File: src/rtl/qa7_seg_pkg.sv
// Shared definitions for the tty debug seven-segment display stage:
// segment glyphs and the display FSM state encoding.
package qa7_seg_pkg;

    localparam logic [7:0] SEG_DASH = 8'h40;
    localparam logic [7:0] SEG_DP   = 8'h80;

    // Segment order {dp,g,f,e,d,c,b,a}, active high
    localparam logic [7:0] SEG_HEX [0:15] = '{
        8'h3F, 8'h06, 8'h5B, 8'h4F,
        8'h66, 8'h6D, 8'h7D, 8'h07,
        8'h7F, 8'h6F, 8'h77, 8'h7C,
        8'h39, 8'h5E, 8'h79, 8'h71
    };

    typedef enum logic [1:0] {
        ST_IDLE,
        ST_SHOW,
        ST_FROZEN
    } state_e;

    function automatic logic [7:0] seg_enc(input logic [3:0] n);
        return SEG_HEX[n];
    endfunction

endpackage

File: src/rtl/qa7_tty_fifo.sv
// Small synchronous byte FIFO; full already accounts for a same-cycle pop
// so a push into a full FIFO that is being drained is still accepted.
module qa7_tty_fifo
    import qa7_seg_pkg::*;
#(
    parameter int DEPTH = 8
) (
    input  logic       clk,
    input  logic       rst,
    input  logic       push,
    input  logic       pop,
    input  logic [7:0] wr_data,
    output logic [7:0] rd_data,
    output logic       full,
    output logic       empty
);

    localparam int AW = $clog2(DEPTH);
    localparam int CW = AW + 1;

    logic [7:0]    mem [DEPTH];
    logic [AW-1:0] wr_ptr;
    logic [AW-1:0] rd_ptr;
    logic [CW-1:0] cnt;
    logic          do_push;
    logic          do_pop;

    assign empty   = (cnt == '0);
    assign do_pop  = pop && !empty;
    assign full    = (cnt == CW'(DEPTH)) && !do_pop;
    assign do_push = push && !full;
    assign rd_data = mem[rd_ptr];

    always_ff @(posedge clk) begin
        if (do_push) begin
            mem[wr_ptr] <= wr_data;
        end
    end

    always_ff @(posedge clk) begin
        if (rst) begin
            wr_ptr <= '0;
            rd_ptr <= '0;
            cnt    <= '0;
        end else begin
            if (do_push) begin
                wr_ptr <= wr_ptr + 1'b1;
            end
            if (do_pop) begin
                rd_ptr <= rd_ptr + 1'b1;
            end
            unique case ({do_push, do_pop})
                2'b10:   cnt <= cnt + 1'b1;
                2'b01:   cnt <= cnt - 1'b1;
                default: cnt <= cnt;
            endcase
        end
    end

endmodule

File: src/rtl/qa7_tty_seg.sv
// Debug byte display: buffers tty bytes, shows each in hex for at least
// HOLD_MS milliseconds with a mod-16 byte count, freezes on tty_end.
module qa7_tty_seg
    import qa7_seg_pkg::*;
#(
    parameter int DEPTH   = 8,
    parameter int HOLD_MS = 250
) (
    input  logic       clk,
    input  logic       rst,
    input  logic       ena_ms,
    input  logic       tty_stb,
    input  logic [7:0] tty_dat,
    input  logic       tty_end,
    output logic [7:0] seg_hex0,
    output logic [7:0] seg_hex1,
    output logic [7:0] seg_hex2,
    output logic       ovf
);

    localparam int HW = (HOLD_MS > 0) ? $clog2(HOLD_MS + 1) : 1;
    localparam logic [HW-1:0] HOLD_INIT = HW'(HOLD_MS);

    state_e        state_q;
    state_e        state_d;
    logic [HW-1:0] hold_q;
    logic [3:0]    cnt_q;
    logic [3:0]    cnt_nxt;
    logic          push;
    logic          pop;
    logic          freeze;
    logic          full;
    logic          empty;
    logic [7:0]    rd_data;

    qa7_tty_fifo #(
        .DEPTH(DEPTH)
    ) u_fifo (
        .clk    (clk),
        .rst    (rst),
        .push   (push),
        .pop    (pop),
        .wr_data(tty_dat),
        .rd_data(rd_data),
        .full   (full),
        .empty  (empty)
    );

    assign push    = tty_stb && (state_q != ST_FROZEN);
    assign freeze  = (state_q != ST_FROZEN) && (state_d == ST_FROZEN);
    assign cnt_nxt = cnt_q + 4'd1;

    // tty_end has priority over a pending pop in the same cycle
    always_comb begin
        state_d = state_q;
        pop     = 1'b0;
        unique case (state_q)
            ST_IDLE: begin
                if (tty_end) begin
                    state_d = ST_FROZEN;
                end else if (!empty) begin
                    pop     = 1'b1;
                    state_d = ST_SHOW;
                end
            end
            ST_SHOW: begin
                if (tty_end) begin
                    state_d = ST_FROZEN;
                end else if (hold_q == '0 && !empty) begin
                    pop = 1'b1;
                end
            end
            ST_FROZEN: begin
                state_d = ST_FROZEN;
            end
            default: begin
                state_d = ST_IDLE;
            end
        endcase
    end

    always_ff @(posedge clk) begin
        if (rst) begin
            state_q  <= ST_IDLE;
            hold_q   <= '0;
            cnt_q    <= '0;
            seg_hex0 <= SEG_DASH;
            seg_hex1 <= SEG_DASH;
            seg_hex2 <= SEG_DASH;
            ovf      <= 1'b0;
        end else begin
            state_q <= state_d;
            if (push && full) begin
                ovf <= 1'b1;
            end
            if (pop) begin
                hold_q   <= HOLD_INIT;
                cnt_q    <= cnt_nxt;
                seg_hex0 <= seg_enc(rd_data[3:0]);
                seg_hex1 <= seg_enc(rd_data[7:4]);
                seg_hex2 <= seg_enc(cnt_nxt);
            end else if (state_q == ST_SHOW && !freeze
                         && ena_ms && hold_q != '0) begin
                hold_q <= hold_q - 1'b1;
            end
            if (freeze) begin
                seg_hex0 <= seg_hex0 | SEG_DP;
                seg_hex1 <= seg_hex1 | SEG_DP;
                seg_hex2 <= seg_hex2 | SEG_DP;
            end
        end
    end

endmodule

File: config.mk
export PLATFORM = ihp-sg13g2
export DESIGN_NAME = qa7_tty_seg
export DESIGN_NICKNAME = d
export VERILOG_FILES = /design/src/rtl/qa7_seg_pkg.sv /design/src/rtl/qa7_tty_fifo.sv /design/src/rtl/qa7_tty_seg.sv
export SDC_FILE = /design/constraint.sdc
export NUM_CORES = 1
export LEC_CHECK = 0
export ABC_AREA = 1
export ABC_CLOCK_PERIOD_IN_PS = 1900
export BUFFER_PORTS_ARGS = -buffer_cell sg13g2_buf_2
export CAP_MARGIN = 0
export CORE_UTILIZATION = 60
export DETAILED_ROUTE_END_ITERATION = 10
export PLACE_DENSITY = 0.8
export SLEW_MARGIN = 10
export SYNTH_ARGS = -nofsm -noshare
export SYNTH_HDL_FRONTEND = slang
export SYNTH_SLANG_ARGS = --single-unit
File: constraint.sdc
create_clock -name clk -period 1.9 [get_ports clk]
set_clock_uncertainty 0.15 [all_clocks]
set_input_delay 0.38 -clock clk [delete_from_list [all_inputs] [get_ports clk]]
set_output_delay 0.38 -clock clk [all_outputs]
set_load 0.1 [all_outputs]
==> results by group, run 1 <==
STA
  – Final Setup Violations: 0
  – Setup TNS: 0 ns
  – FMAX: 0.5757 GHz
  – Max-fanout violation count: 1
  – RSZ-0062 raised after global routing: false
  – Crit share post-route: 0.9142
  – Max-slew violations: 0
  – Final hold violation count: 0
  – Worst slew pin tran: ~0.27 ns
  – Slew HR: 0.8938
  – Min Tclk post-route: 1.737 ns

Layout
  – Nets: between 900 and 1000
  – Fill count: slightly below 800
  – Final instance area: 12680 um^2
  – Share of cells above drive strength 1: 0.1345
  – P&R area growth vs syn: 20.00%
  – Area occupied by multi-input gates: 4128 um^2
  – Reg area: about 5600 um^2
  – Util after Layout: 0.7476
  – Antenna diodes: 0

Placement
  – Hpwl dp: 13.92 mm
  – PortBufs: 37
  – Routability cong.: 0.4603
  – Dpl cell area: 11670 um^2

Clock network
  – Clock Sinks: 114
  – Inserted Clock Buffers: 49
  – Clock root buffer: buf_4
  – CTS HTree Levels: 5
  – CTS tree: done
  – Worst skew pair latency: approximately 0.42 ns
  – Longest Clk Path Bufs: 3
  – Worst-path clk slew: 0.04 ns

Synthesis
  – Yosys reg bits: approximately 110
  – Mapped Area: 10570 um^2
  – Synth cell types: 30
  – Syn avg cell area: 14.93 um^2
  – Ys Warns: 1
  – Cells after synthesis: about 710
  – Seq/Total Area, Yosys: 0.5284

Setup path
  – Crit-path most repeated cell: nand2_1
  – Slowest CP cell: dfrbpq_1
  – Worst Path Max Fanout: 8
  – CP required: 2.05 ns
  – Element type at the critical path start: flop
  – Worst R2R Path Depth: 14
  – Flop2flop setup slack: 0.16 ns
  – Reg-to-reg endpoint: seg_hex1[3]
  – Setup crit end kind: flop
  – Worst Path Arrival: 1.88 ns
  – Slowest Stage Delay on Critical Path: 0.28 ns
  – Crit Path Class: reg -> reg
  – Worst-path cell chain: inv_2 > a21oi_1 > o21ai_1 > nand2_1 > nand2_1 > o21ai_1 > buf_2 > inv_1 > nand2_1 > nand2_1 > or2_1 > nand2_1 > nand3_1 > nand2_1

Die
  – Taps Inserted: 0
  – Die extent in x: 167.7 um
  – Initial Util: 0.6230
  – Die area: 28130 um^2
  – IO Count: 38
  – CORE AREA: 16960 um^2
  – Die height: between 150 and 200 um
  – FP Rows: 34

Detailed routing
  – DRT Wirelength: roughly 19 mm
  – WL Metal2: 9.985 mm
  – 1st-iter DRT viols: 253
  – Vias: 5277
  – Metal4 wire len: 922 um
  – Via count normalized by instance count: between 5 and 6
  – Residual DRC: 0
  – Routed Antenna Nets: 0
  – Routed wl Metal3: 7.821 mm
  – Detailed Routing Iterations Pass 1: 5
  – Routed WL per cell: 20.02 um

GRT
  – Pin count of the biggest net entering global routing: 17
  – Initial antenna violation count: 0
  – Overall routing resource usage: 0.09194
  – Grt ovf: 0
  – Vias in the first global route: ~5200
  – First-pass GRT wire length: ~30 mm

Min path
  – Hold Crit Start: tty_dat[3]
  – Worst Hold End: u_fifo.mem[4][3]
  – Hold WC Path Type: in -> reg
  – Hold Path Stages: 3

Power and ir drop
  – Maximum vdd ir drop: 13.33 mV
  – Cell Pwr Density: 637.9 nW/um^2
  – LEAKAGE: between 300 and 400 nW

Job
  – Max Cap Viol: 0

Status
  – Outcome: complete, but fails checks
  – Failing checks: fanout limit
==> metal layers <==
layer,global-route usage,part of all wire,vias to the layer above
Metal5,0,0.0016,-
Metal4,0.0009718,0.049,5
Metal3,0.1365,0.42,180
Metal2,0.2430,0.53,2369
Metal1,-,-,2723
==> cell type report <==
cell class	count	area share
inverters	84	0.03691
multi-input cells	478	0.3255
clock inverters	14	0.006009
clock buffers	49	0.06752
tie cells	114	0.06524
flip-flops and latches	114	0.4405
repair buffers	84	0.05837
==> how the worst max path moves through the flow <==
stage	to	slack, ns	cells past startpoint
detailed placement	seg_hex0[3]	0.06	12
global route	seg_hex1[0]	0.007	11
CTS	seg_hex0[3]	0.01	12
floorplan	u_fifo.mem[1][5]	0.29	10
global placement	seg_hex0[3]	0.12	12
finish	seg_hex1[3]	0.16	14
==> synthesized netlist by cell type (all sizes together) <==
library cell  count  area [um^2]
a21oi            88        803.8
buf              31        390.1
a22oi             7        75.94
nand2b           13        123.4
nor2b             6        61.69
or2               1        9.072
nand2           138         1027
nand3b            1        12.70
xnor2             5        72.58
inv              84        462.7
tiehi             1        7.258
nor3             16        188.7
nand3            17        154.2
o21ai           104        943.5
nor2             73        544.3
a221oi            1        14.52
dfrbpq          114         5585
a21o              5        63.50
and2              3        29.03
==> state kept, by name, indices dropped and copies added, names as in the netlist, 3 cells and up, named ones only <==
name / flops
cnt_q: 4
hold_q: 8
seg_hex0: 8
seg_hex1: 7
seg_hex2: 7
u_fifo.cnt: 4
u_fifo.mem: 64
u_fifo.rd_ptr: 3
u_fifo.wr_ptr: 3
==> timing repair <==
item / CTS / global route
setup endpoints to repair: 0 / 15
hold buffers: 1 / 2
resized for setup: 0 / 11
hold endpoints to repair: 1 / 4
setup buffers: 0 / 1
==> logic make-up after synthesis <==
kind of cell | after synthesis | synth area share
AOI/OAI and AO/OA | 205 | 0.1799
xor gates and xnor gates | 5 | 0.006867
buffers and inverters | 115 | 0.08069
DFF | 114 | 0.5284
other | 1 | 0.0006867
and+or+nand+nor | 268 | 0.2034
==> cell usage in the layout, fill, tap and decap left out, types with 3 or more instances in the layout <==
cell type,netlist,final
o21ai_1,104,104
inv_2,3,3
a22oi_1,7,7
buf_2,4,48
nor3_2,6,6
nor2b_1,4,4
nor3_1,10,10
xnor2_1,5,5
nand2_2,7,8
inv_1,81,94
dlygate4sd3_1,0,3
nand2_1,131,130
dfrbpq_1,114,113
buf_8,7,17
buf_4,6,33
a21oi_1,87,87
nand2b_1,12,12
tiehi,1,114
nand3_1,17,17
a21o_1,5,5
buf_1,14,32
nor2_2,4,4
nor2_1,69,69
==> metrics by stage <==
| step | power [mW] | cells | setup slack [ns] | hold slack, ns |
|---|---|---|---|---|
| floorplan | 5.600 | 821 | 0.2885 | 0.1072 |
| global placement | 5.977 | 870 | 0.1213 | 0.1244 |
| detailed placement | 6.059 | 870 | 0.05735 | 0.1303 |
| CTS | 8.065 | 934 | 0.01079 | 0.007351 |
| global route | 8.479 | 937 | 0.007225 | 0.001307 |
| finish | 8.091 | 937 | 0.1630 | 0.01844 |
==> worst max-delay path, delay by kind of cell (launching register included) <==
kind | cells | cell delay, ns
compound gates | 3 | 0.26
buf+inv | 3 | 0.33
simple gates | 8 | 0.60
flops | 1 | 0.28
==> power breakdown <==
group / internal [mW] / switching [mW]
Combinational: 0.592 / 1.40
Clock: 1.27 / 0.742
Sequential: 3.91 / 0.179
Total: 5.77 / 2.32
Note: power is estimated with default switching activity, not from simulation.
==> run 2, diff against run 1 <==
ABC_CLOCK_PERIOD_IN_PS = 1600   (was 1900)
clock period = 1.6 ns   (was 1.9 ns; I/O delays follow)
==> run 2 against run 1 <==
The run ends with fanout limit, setup timing unresolved; clock power is 23% higher; largest power group unchanged; largest cell class unchanged; register-to-register slack worse by 0.34 ns; worst setup slack worse by 0.34 ns; utilization is 10 points higher; fmax is 2.2% lower; routed wire length is 48% higher; cell count is 8.5% higher; critical path depth is 2 lower.
==> results by group, run 2 (same netlist as run 1, synthesis figures left out) <==
Setup path
  – Worst-path cell chain: buf_8 > buf_1 > a21oi_1 > o21ai_1 > nand2_1 > nand2_1 > nand2_2 > buf_1 > a21oi_2 > o21ai_1 > nand2_1 > o21ai_1
  – Slowest Stage Delay on Critical Path: 0.25 ns (-0.03 ns)
  – Worst Path Arrival: 1.94 ns (+0.06 ns)
  – Setup crit end kind: flop
  – Slowest CP cell: dfrbpq_2
  – Worst Path Max Fanout: 8 (unchanged)
  – Element type at the critical path start: flop
  – Crit Path Class: reg -> reg
  – CP required: 1.76 ns (-0.29 ns)

STA
  – Final Setup Violations: 82 (+82)
  – Final hold violation count: 0 (unchanged)
  – Max-fanout violation count: 1 (unchanged)
  – Max-slew violations: 0 (unchanged)
  – Final worst slack: -0.1765 ns (-0.3395 ns)
  – Hold slack: 0.03201 ns (+0.01357 ns)
  – FMAX: 0.5629 GHz (-2.2%)
  – Slew HR: 0.9090 (+0.01526)
  – RSZ-0062 raised after global routing: true
  – Worst slew pin tran: 0.2281 ns (-0.03827 ns)
  – Min Tclk post-route: 1.777 ns (+0.03948 ns)
  – Setup TNS: -3.909 ns (-3.909 ns)
  – Crit share post-route: 1.110 (+0.1961)

Layout
  – Most flops, register: u_fifo.mem
  – Finished Layout Cells: 1017 (+8.5%)
  – Top flop regs: u_fifo.mem (64), hold_q (8), seg_hex0 (8)
  – Antenna diodes: 0 (unchanged)
  – P&R area growth vs syn: 36.60%
  – Nets: 1018 (+8.5%)
  – Share of cells above drive strength 1: 0.2852 (+0.1507)
  – Most frequent cells in the layout: tiehi, dfrbpq_1, o21ai_1, nand2_1, inv_1
  – Max reg flops: 64 (unchanged)
  – Most common cell after layout, fill and taps aside: tiehi

Status
  – Failing checks: fanout limit, setup timing
  – Outcome: complete, but fails checks

Detailed routing
  – Routed Antenna Nets: 0 (unchanged)
  – Routed WL per cell: 27.35 um (+37%)
  – Metal4 wire len: 4.379 mm (+370%)
  – Routed wl Metal3: 9.621 mm (+23%)
  – 1st-iter DRT viols: 723 (+190%)
  – DRT Wirelength: 27.82 mm (+48%)
  – Via count normalized by instance count: 6.286 (+12%)
  – Detailed Routing Iterations Pass 1: 5 (unchanged)
  – Residual DRC: 0 (unchanged)
  – Vias: 6393 (+21%)
  – WL Metal2: 13.66 mm (+37%)

Clock network
  – Clock Sinks: 114 (unchanged)
  – Worst-path clk slew: 0.04 ns (about the same)
  – Inserted Clock Buffers: 49 (unchanged)
  – CTS tree: done
  – CTS HTree Levels: 5 (unchanged)
  – Clock root buffer: buf_4
  – Longest Clk Path Bufs: 3 (unchanged)
  – Worst skew pair latency: 0.44 ns (+0.02 ns)

Die
  – Initial Util: 0.6230 (unchanged)
  – Taps Inserted: 0 (unchanged)
  – FP Rows: 34 (unchanged)
  – IO Count: 38 (unchanged)
  – Die height: 167.7 um (unchanged)
  – CORE AREA: 16960 um^2 (unchanged)
  – Die extent in x: 167.7 um (unchanged)
  – Die area: 28130 um^2 (unchanged)

Power and ir drop
  – Cell Pwr Density: 737.7 nW/um^2 (+16%)
  – LEAKAGE: 295.6 nW (-11%)
  – Maximum vdd ir drop: 15.53 mV (+16%)
  – Total power: 10.65 mW (+32%)

Placement
  – Hpwl dp: 14.73 mm (+5.8%)
  – Dpl cells: 900 (+3.4%)
  – Routability cong.: 0.4611 (+0.17%)
  – PortBufs: 37 (unchanged)

Job
  – Max Cap Viol: 0 (unchanged)

Min path
  – Hold WC Path Type: in -> reg

GRT
  – Pin count of the biggest net entering global routing: 17 (unchanged)
  – First-pass GRT wire length: 33.68 mm (+9.2%)
  – Initial antenna violation count: 0 (unchanged)
  – Grt ovf: 0 (unchanged)
  – Overall routing resource usage: 0.1024 (+0.01041)
  – Vias in the first global route: 5353 (+2.6%)
run 2: metrics by stage:
stage | cell area (um^2) | setup WS [ns] | util
finish | 14440 | -0.1765 | 0.8510
global route | 14440 | -0.2665 | 0.8510
CTS | 13290 | -0.01968 | 0.7834
detailed placement | 12070 | -0.1509 | 0.7113
global placement | 12070 | -0.08408 | 0.7113
floorplan | 11390 | 0.04850 | -
run 2: final cells by class:
cell class	count	area, um^2
clock buffer	49	856.4
tie	114	827.4
sequential	114	5599
timing repair buffer	164	2019
inverter	84	502.6
multi-input combinational	478	4556
clock inverter	14	76.20
fill	518	2527
run 2: worst max-delay path: cells and delay by family (launching register included):
kind / cells / cell delay [ns]
DFF: 1 / 0.25
AOI/OAI and AO/OA: 5 / 0.49
buffers and inverters: 3 / 0.37
and+or+nand+nor: 4 / 0.39
run 2: what timing repair did:
action	4_1_cts	5_1_grt
gates resized for setup	16	167
setup endpoints to repair	45	100
pin swaps	7	43
hold endpoints to repair	26	0
setup buffers	14	34
hold buffers	9	0
run 2: path summary, 6_finish.rpt:
path,startpoint,endpoint,slack (ns),depth (start not counted)
setup reg to reg,flop,seg_hex1[0],-0.18,12
hold / removal,tty_stb,ovf,0.03,5
setup / recovery,flop,seg_hex1[0],-0.18,12
hold reg to reg,seg_hex0[2],seg_hex0[2],0.14,2
run 2: per-layer routing:
metal   vias to the layer above  global-route usage  part of all wire
Metal1                     2880                   -                 -
Metal2                     2894              0.2899              0.49
Metal5                        -                   0            0.0058
Metal4                       21                   0              0.16
Metal3                      598              0.1379              0.35
run 2: report_power, final:
group	switching (mW)	internal, mW
Combinational	2.19	1.07
Sequential	0.248	4.65
Clock	0.972	1.51
==> run 3, diff against run 2 <==
ABC_AREA = default   (was 1)
==> run 3 against run 2 <==
The run ends with fanout limit unresolved; sequential power up 2%; hold slack worse by 0.013 ns; die area up 3.0%; design area down 7.1%; clock-buffer cell count unchanged; clock power down 3%.
==> results by group, run 3 <==
Status
  – Outcome: complete, but fails checks
  – Failing checks: fanout limit

Placement
  – Routability cong.: 0.4567 (-0.95%)
  – Dpl cell area: 12110 um^2 (+0.36%)
  – Hpwl dp: 13.85 mm (-5.9%)
  – Dpl cells: 709 (-21%)
  – PortBufs: 37 (unchanged)

Setup path
  – Slowest Stage Delay on Critical Path: 0.32 ns (+0.07 ns)
  – Worst-path cell chain: buf_4 > mux4_1 > mux2_2 > buf_1 > nor3_2 > nor4_1 > or3_1
  – Worst Path Max Fanout: 7 (-1)
  – Flop2flop setup slack: 0.04 ns (+0.21 ns)
  – Element type at the critical path start: flop
  – Worst Path Arrival: 1.72 ns (-0.22 ns)
  – Setup crit end kind: flop
  – Cell family with most CP delay: multiplexers
  – Worst R2R Path Depth: 7 (-5)
  – CP required: 1.76 ns (about the same)
  – CP bufs+invs: 2 (-1)
  – Slowest CP cell: mux4_1
  – Reg-to-reg endpoint: seg_hex1[3]
  – Crit Path Class: reg -> reg

Power and ir drop
  – Maximum vdd ir drop: 16.64 mV (+7.2%)
  – LEAKAGE: 375.8 nW (+27%)
  – Total power: 10.56 mW (-0.85%)
  – Cell Pwr Density: 786.9 nW/um^2 (+6.7%)

STA
  – Worst slew pin tran: 0.2501 ns (+0.02203 ns)
  – Max-slew violations: 0 (unchanged)
  – Final Setup Violations: 0 (-100%)
  – Max-fanout violation count: 1 (unchanged)
  – RSZ-0062 raised after global routing: true
  – Min Tclk post-route: 1.565 ns (-0.2115 ns)
  – Hold slack: 0.01854 ns (-0.01348 ns)
  – Setup TNS: 0 ns (+3.909 ns)
  – FMAX: 0.6390 GHz (+14%)
  – Slew HR: 0.9003 (-0.008788)
  – Crit share post-route: 0.9781 (-0.1322)
  – Final hold violation count: 0 (unchanged)

Die
  – Die area: 28980 um^2 (+3.0%)
  – Die extent in x: 170.2 um (+1.5%)
  – Die height: 170.2 um (+1.5%)
  – FP Rows: 35 (+2.9%)
  – CORE AREA: 17840 um^2 (+5.2%)
  – IO Count: 38 (unchanged)
  – Taps Inserted: 0 (unchanged)
  – Initial Util: 0.6149 (-0.008048)

Synthesis
  – Syn avg cell area: 20.13 um^2 (+35%)
  – Synth cell types: 36 (+20%)
  – Synth cell count leaders: dfrbpq_1, mux2_1, a21oi_1
  – Cells after synthesis: 545 (-23%)
  – Top-count cell post-synth: dfrbpq_1
  – Ys Warns: 1 (unchanged)
  – Synth area leader: dfrbpq_1
  – Yosys reg bits: 114 (unchanged)
  – Top-area cell type share of the netlist area: 0.5089 (-0.01948)
  – Seq/Total Area, Yosys: 0.5089 (-0.01948)
  – Top FF cell, synth: dfrbpq_1
  – Synth area leaders: dfrbpq_1, mux2_1, mux4_1
  – Mapped Area: 10970 um^2 (+3.8%)

Detailed routing
  – Vias: 4667 (-27%)
  – Routed Antenna Nets: 0 (unchanged)
  – Residual DRC: 0 (unchanged)
  – 1st-iter DRT viols: 253 (-65%)
  – DRT Wirelength: 19.73 mm (-29%)
  – Via count normalized by instance count: 5.841 (-7.1%)
  – Routed WL per cell: 24.70 um (-9.7%)
  – WL Metal2: 11.06 mm (-19%)
  – Detailed Routing Iterations Pass 1: 4 (-1)
  – Metal4 wire len: 415 um (-91%)
  – Routed wl Metal3: 8.226 mm (-14%)

Clock network
  – Worst skew pair latency: 0.43 ns (about the same)
  – CTS tree: done
  – Worst-path clk slew: 0.04 ns (about the same)
  – Clock root buffer: buf_4
  – Longest Clk Path Bufs: 3 (unchanged)
  – Clock Sinks: 114 (unchanged)
  – Inserted Clock Buffers: 49 (unchanged)
  – CTS HTree Levels: 5 (unchanged)

Layout
  – P&R area growth vs syn: 22.29%
  – Antenna diodes: 0 (unchanged)
  – Most common cell after layout, fill and taps aside: tiehi
  – Most flops, register: u_fifo.mem
  – Most frequent cells in the layout: tiehi, dfrbpq_1, mux2_1, buf_1, buf_2
  – Nets: 800 (-21%)
  – Final instance area: 13420 um^2 (-7.1%)
  – Top flop regs: u_fifo.mem (64), hold_q (8), seg_hex0 (8)
  – Max reg flops: 64 (unchanged)
  – Finished Layout Cells: 799 (-21%)
  – Share of cells above drive strength 1: 0.1740 (-0.1112)

Min path
  – Hold WC Path Type: in -> reg
  – Worst Hold End: seg_hex2[6]
  – Hold Crit Start: rst
  – Hold Path Stages: 3 (-2)

GRT
  – Grt ovf: 0 (unchanged)
  – First-pass GRT wire length: 31.28 mm (-7.1%)
  – Initial antenna violation count: 0 (unchanged)
  – Pin count of the biggest net entering global routing: 17 (unchanged)
  – Overall routing resource usage: 0.09345 (-0.008900)
  – Vias in the first global route: 4814 (-10%)

Job
  – Max Cap Viol: 0 (unchanged)
-- run 3: changes by cell type after synthesis, sizes merged, moves of 23 or more --
cell	change
nor2	-44
mux2	+80
o21ai	-83
nand2	-113
buf	+23
inv	-70
a21oi	-54
-- run 3: worst max path at each step --
stage,start,endpoint,cells after the start
floorplan,hold_q[3],u_fifo.mem[0][0],9
global placement,tty_end,u_fifo.mem[4][4],7
detailed placement,flop,seg_hex0[3],6
CTS,u_fifo.cnt[1],u_fifo.mem[5][4],7
global route,hold_q[3],u_fifo.mem[0][5],6
finish,flop,seg_hex1[3],7
-- run 3: layout make-up --
type | instances | area, um^2
Sequential cell | 114 | 5596
Multi-Input combinational cell | 362 | 4716
Fill cell | 710 | 4425
Timing Repair Buffer | 132 | 1270
Clock buffer | 49 | 856.4
Tie cell | 114 | 827.4
Inverter | 14 | 78.02
Clock inverter | 14 | 76.20
-- run 3: kinds of logic (layout without fill, tap and decap cells) --
family                 count (synthesis)  after routing  share of synthesized area
multiplexers                          95             95                     0.1844
flip-flops                           114            114                     0.5089
other                                  1            114                  0.0006614
AO/OA/AOI/OAI                         85             85                    0.08149
buffers and inverters                 68            209                    0.06333
XOR/XNOR                              10             10                    0.01323
AND/OR/NAND/NOR                      172            172                     0.1480
-- run 3: where the power goes --
group / internal, mW / switching, mW
Combinational: 1.38 / 1.78
Sequential: 4.70 / 0.282
Clock: 1.51 / 0.904
-- run 3: repair_timing --
action                     CTS  global route
setup endpoints to repair   15            82
resized for setup            6            22
hold buffers                 9             0
hold endpoints to repair    47             0
pin swaps                    1             8
setup buffers                1            17
-- run 3: metal layers --
layer | vias up | global-route usage | share of wire
Metal1 | 2415 | - | -
Metal2 | 2147 | 0.2432 | 0.56
Metal3 | 103 | 0.1416 | 0.42
Metal4 | 2 | 0 | 0.021
Metal5 | - | 0 | 0.0013
-- run 3: worst reg2reg max path: stages, from the launching register on --
cell	delay, ns
dfrbpq_2	0.21
buf_4	0.15
mux4_1	0.32
mux2_2	0.20
buf_1	0.10
nor3_2	0.12
nor4_1	0.08
or3_1	0.13
-- run 3: through the flow --
step                        util  setup WS (ns)
final                     0.7520        0.03501
after global routing      0.7520       -0.02359
after CTS                 0.7406      0.0008494
after detailed placement  0.6787      -0.007660
after global placement    0.6787        0.02935
after floorplan                -         0.1329
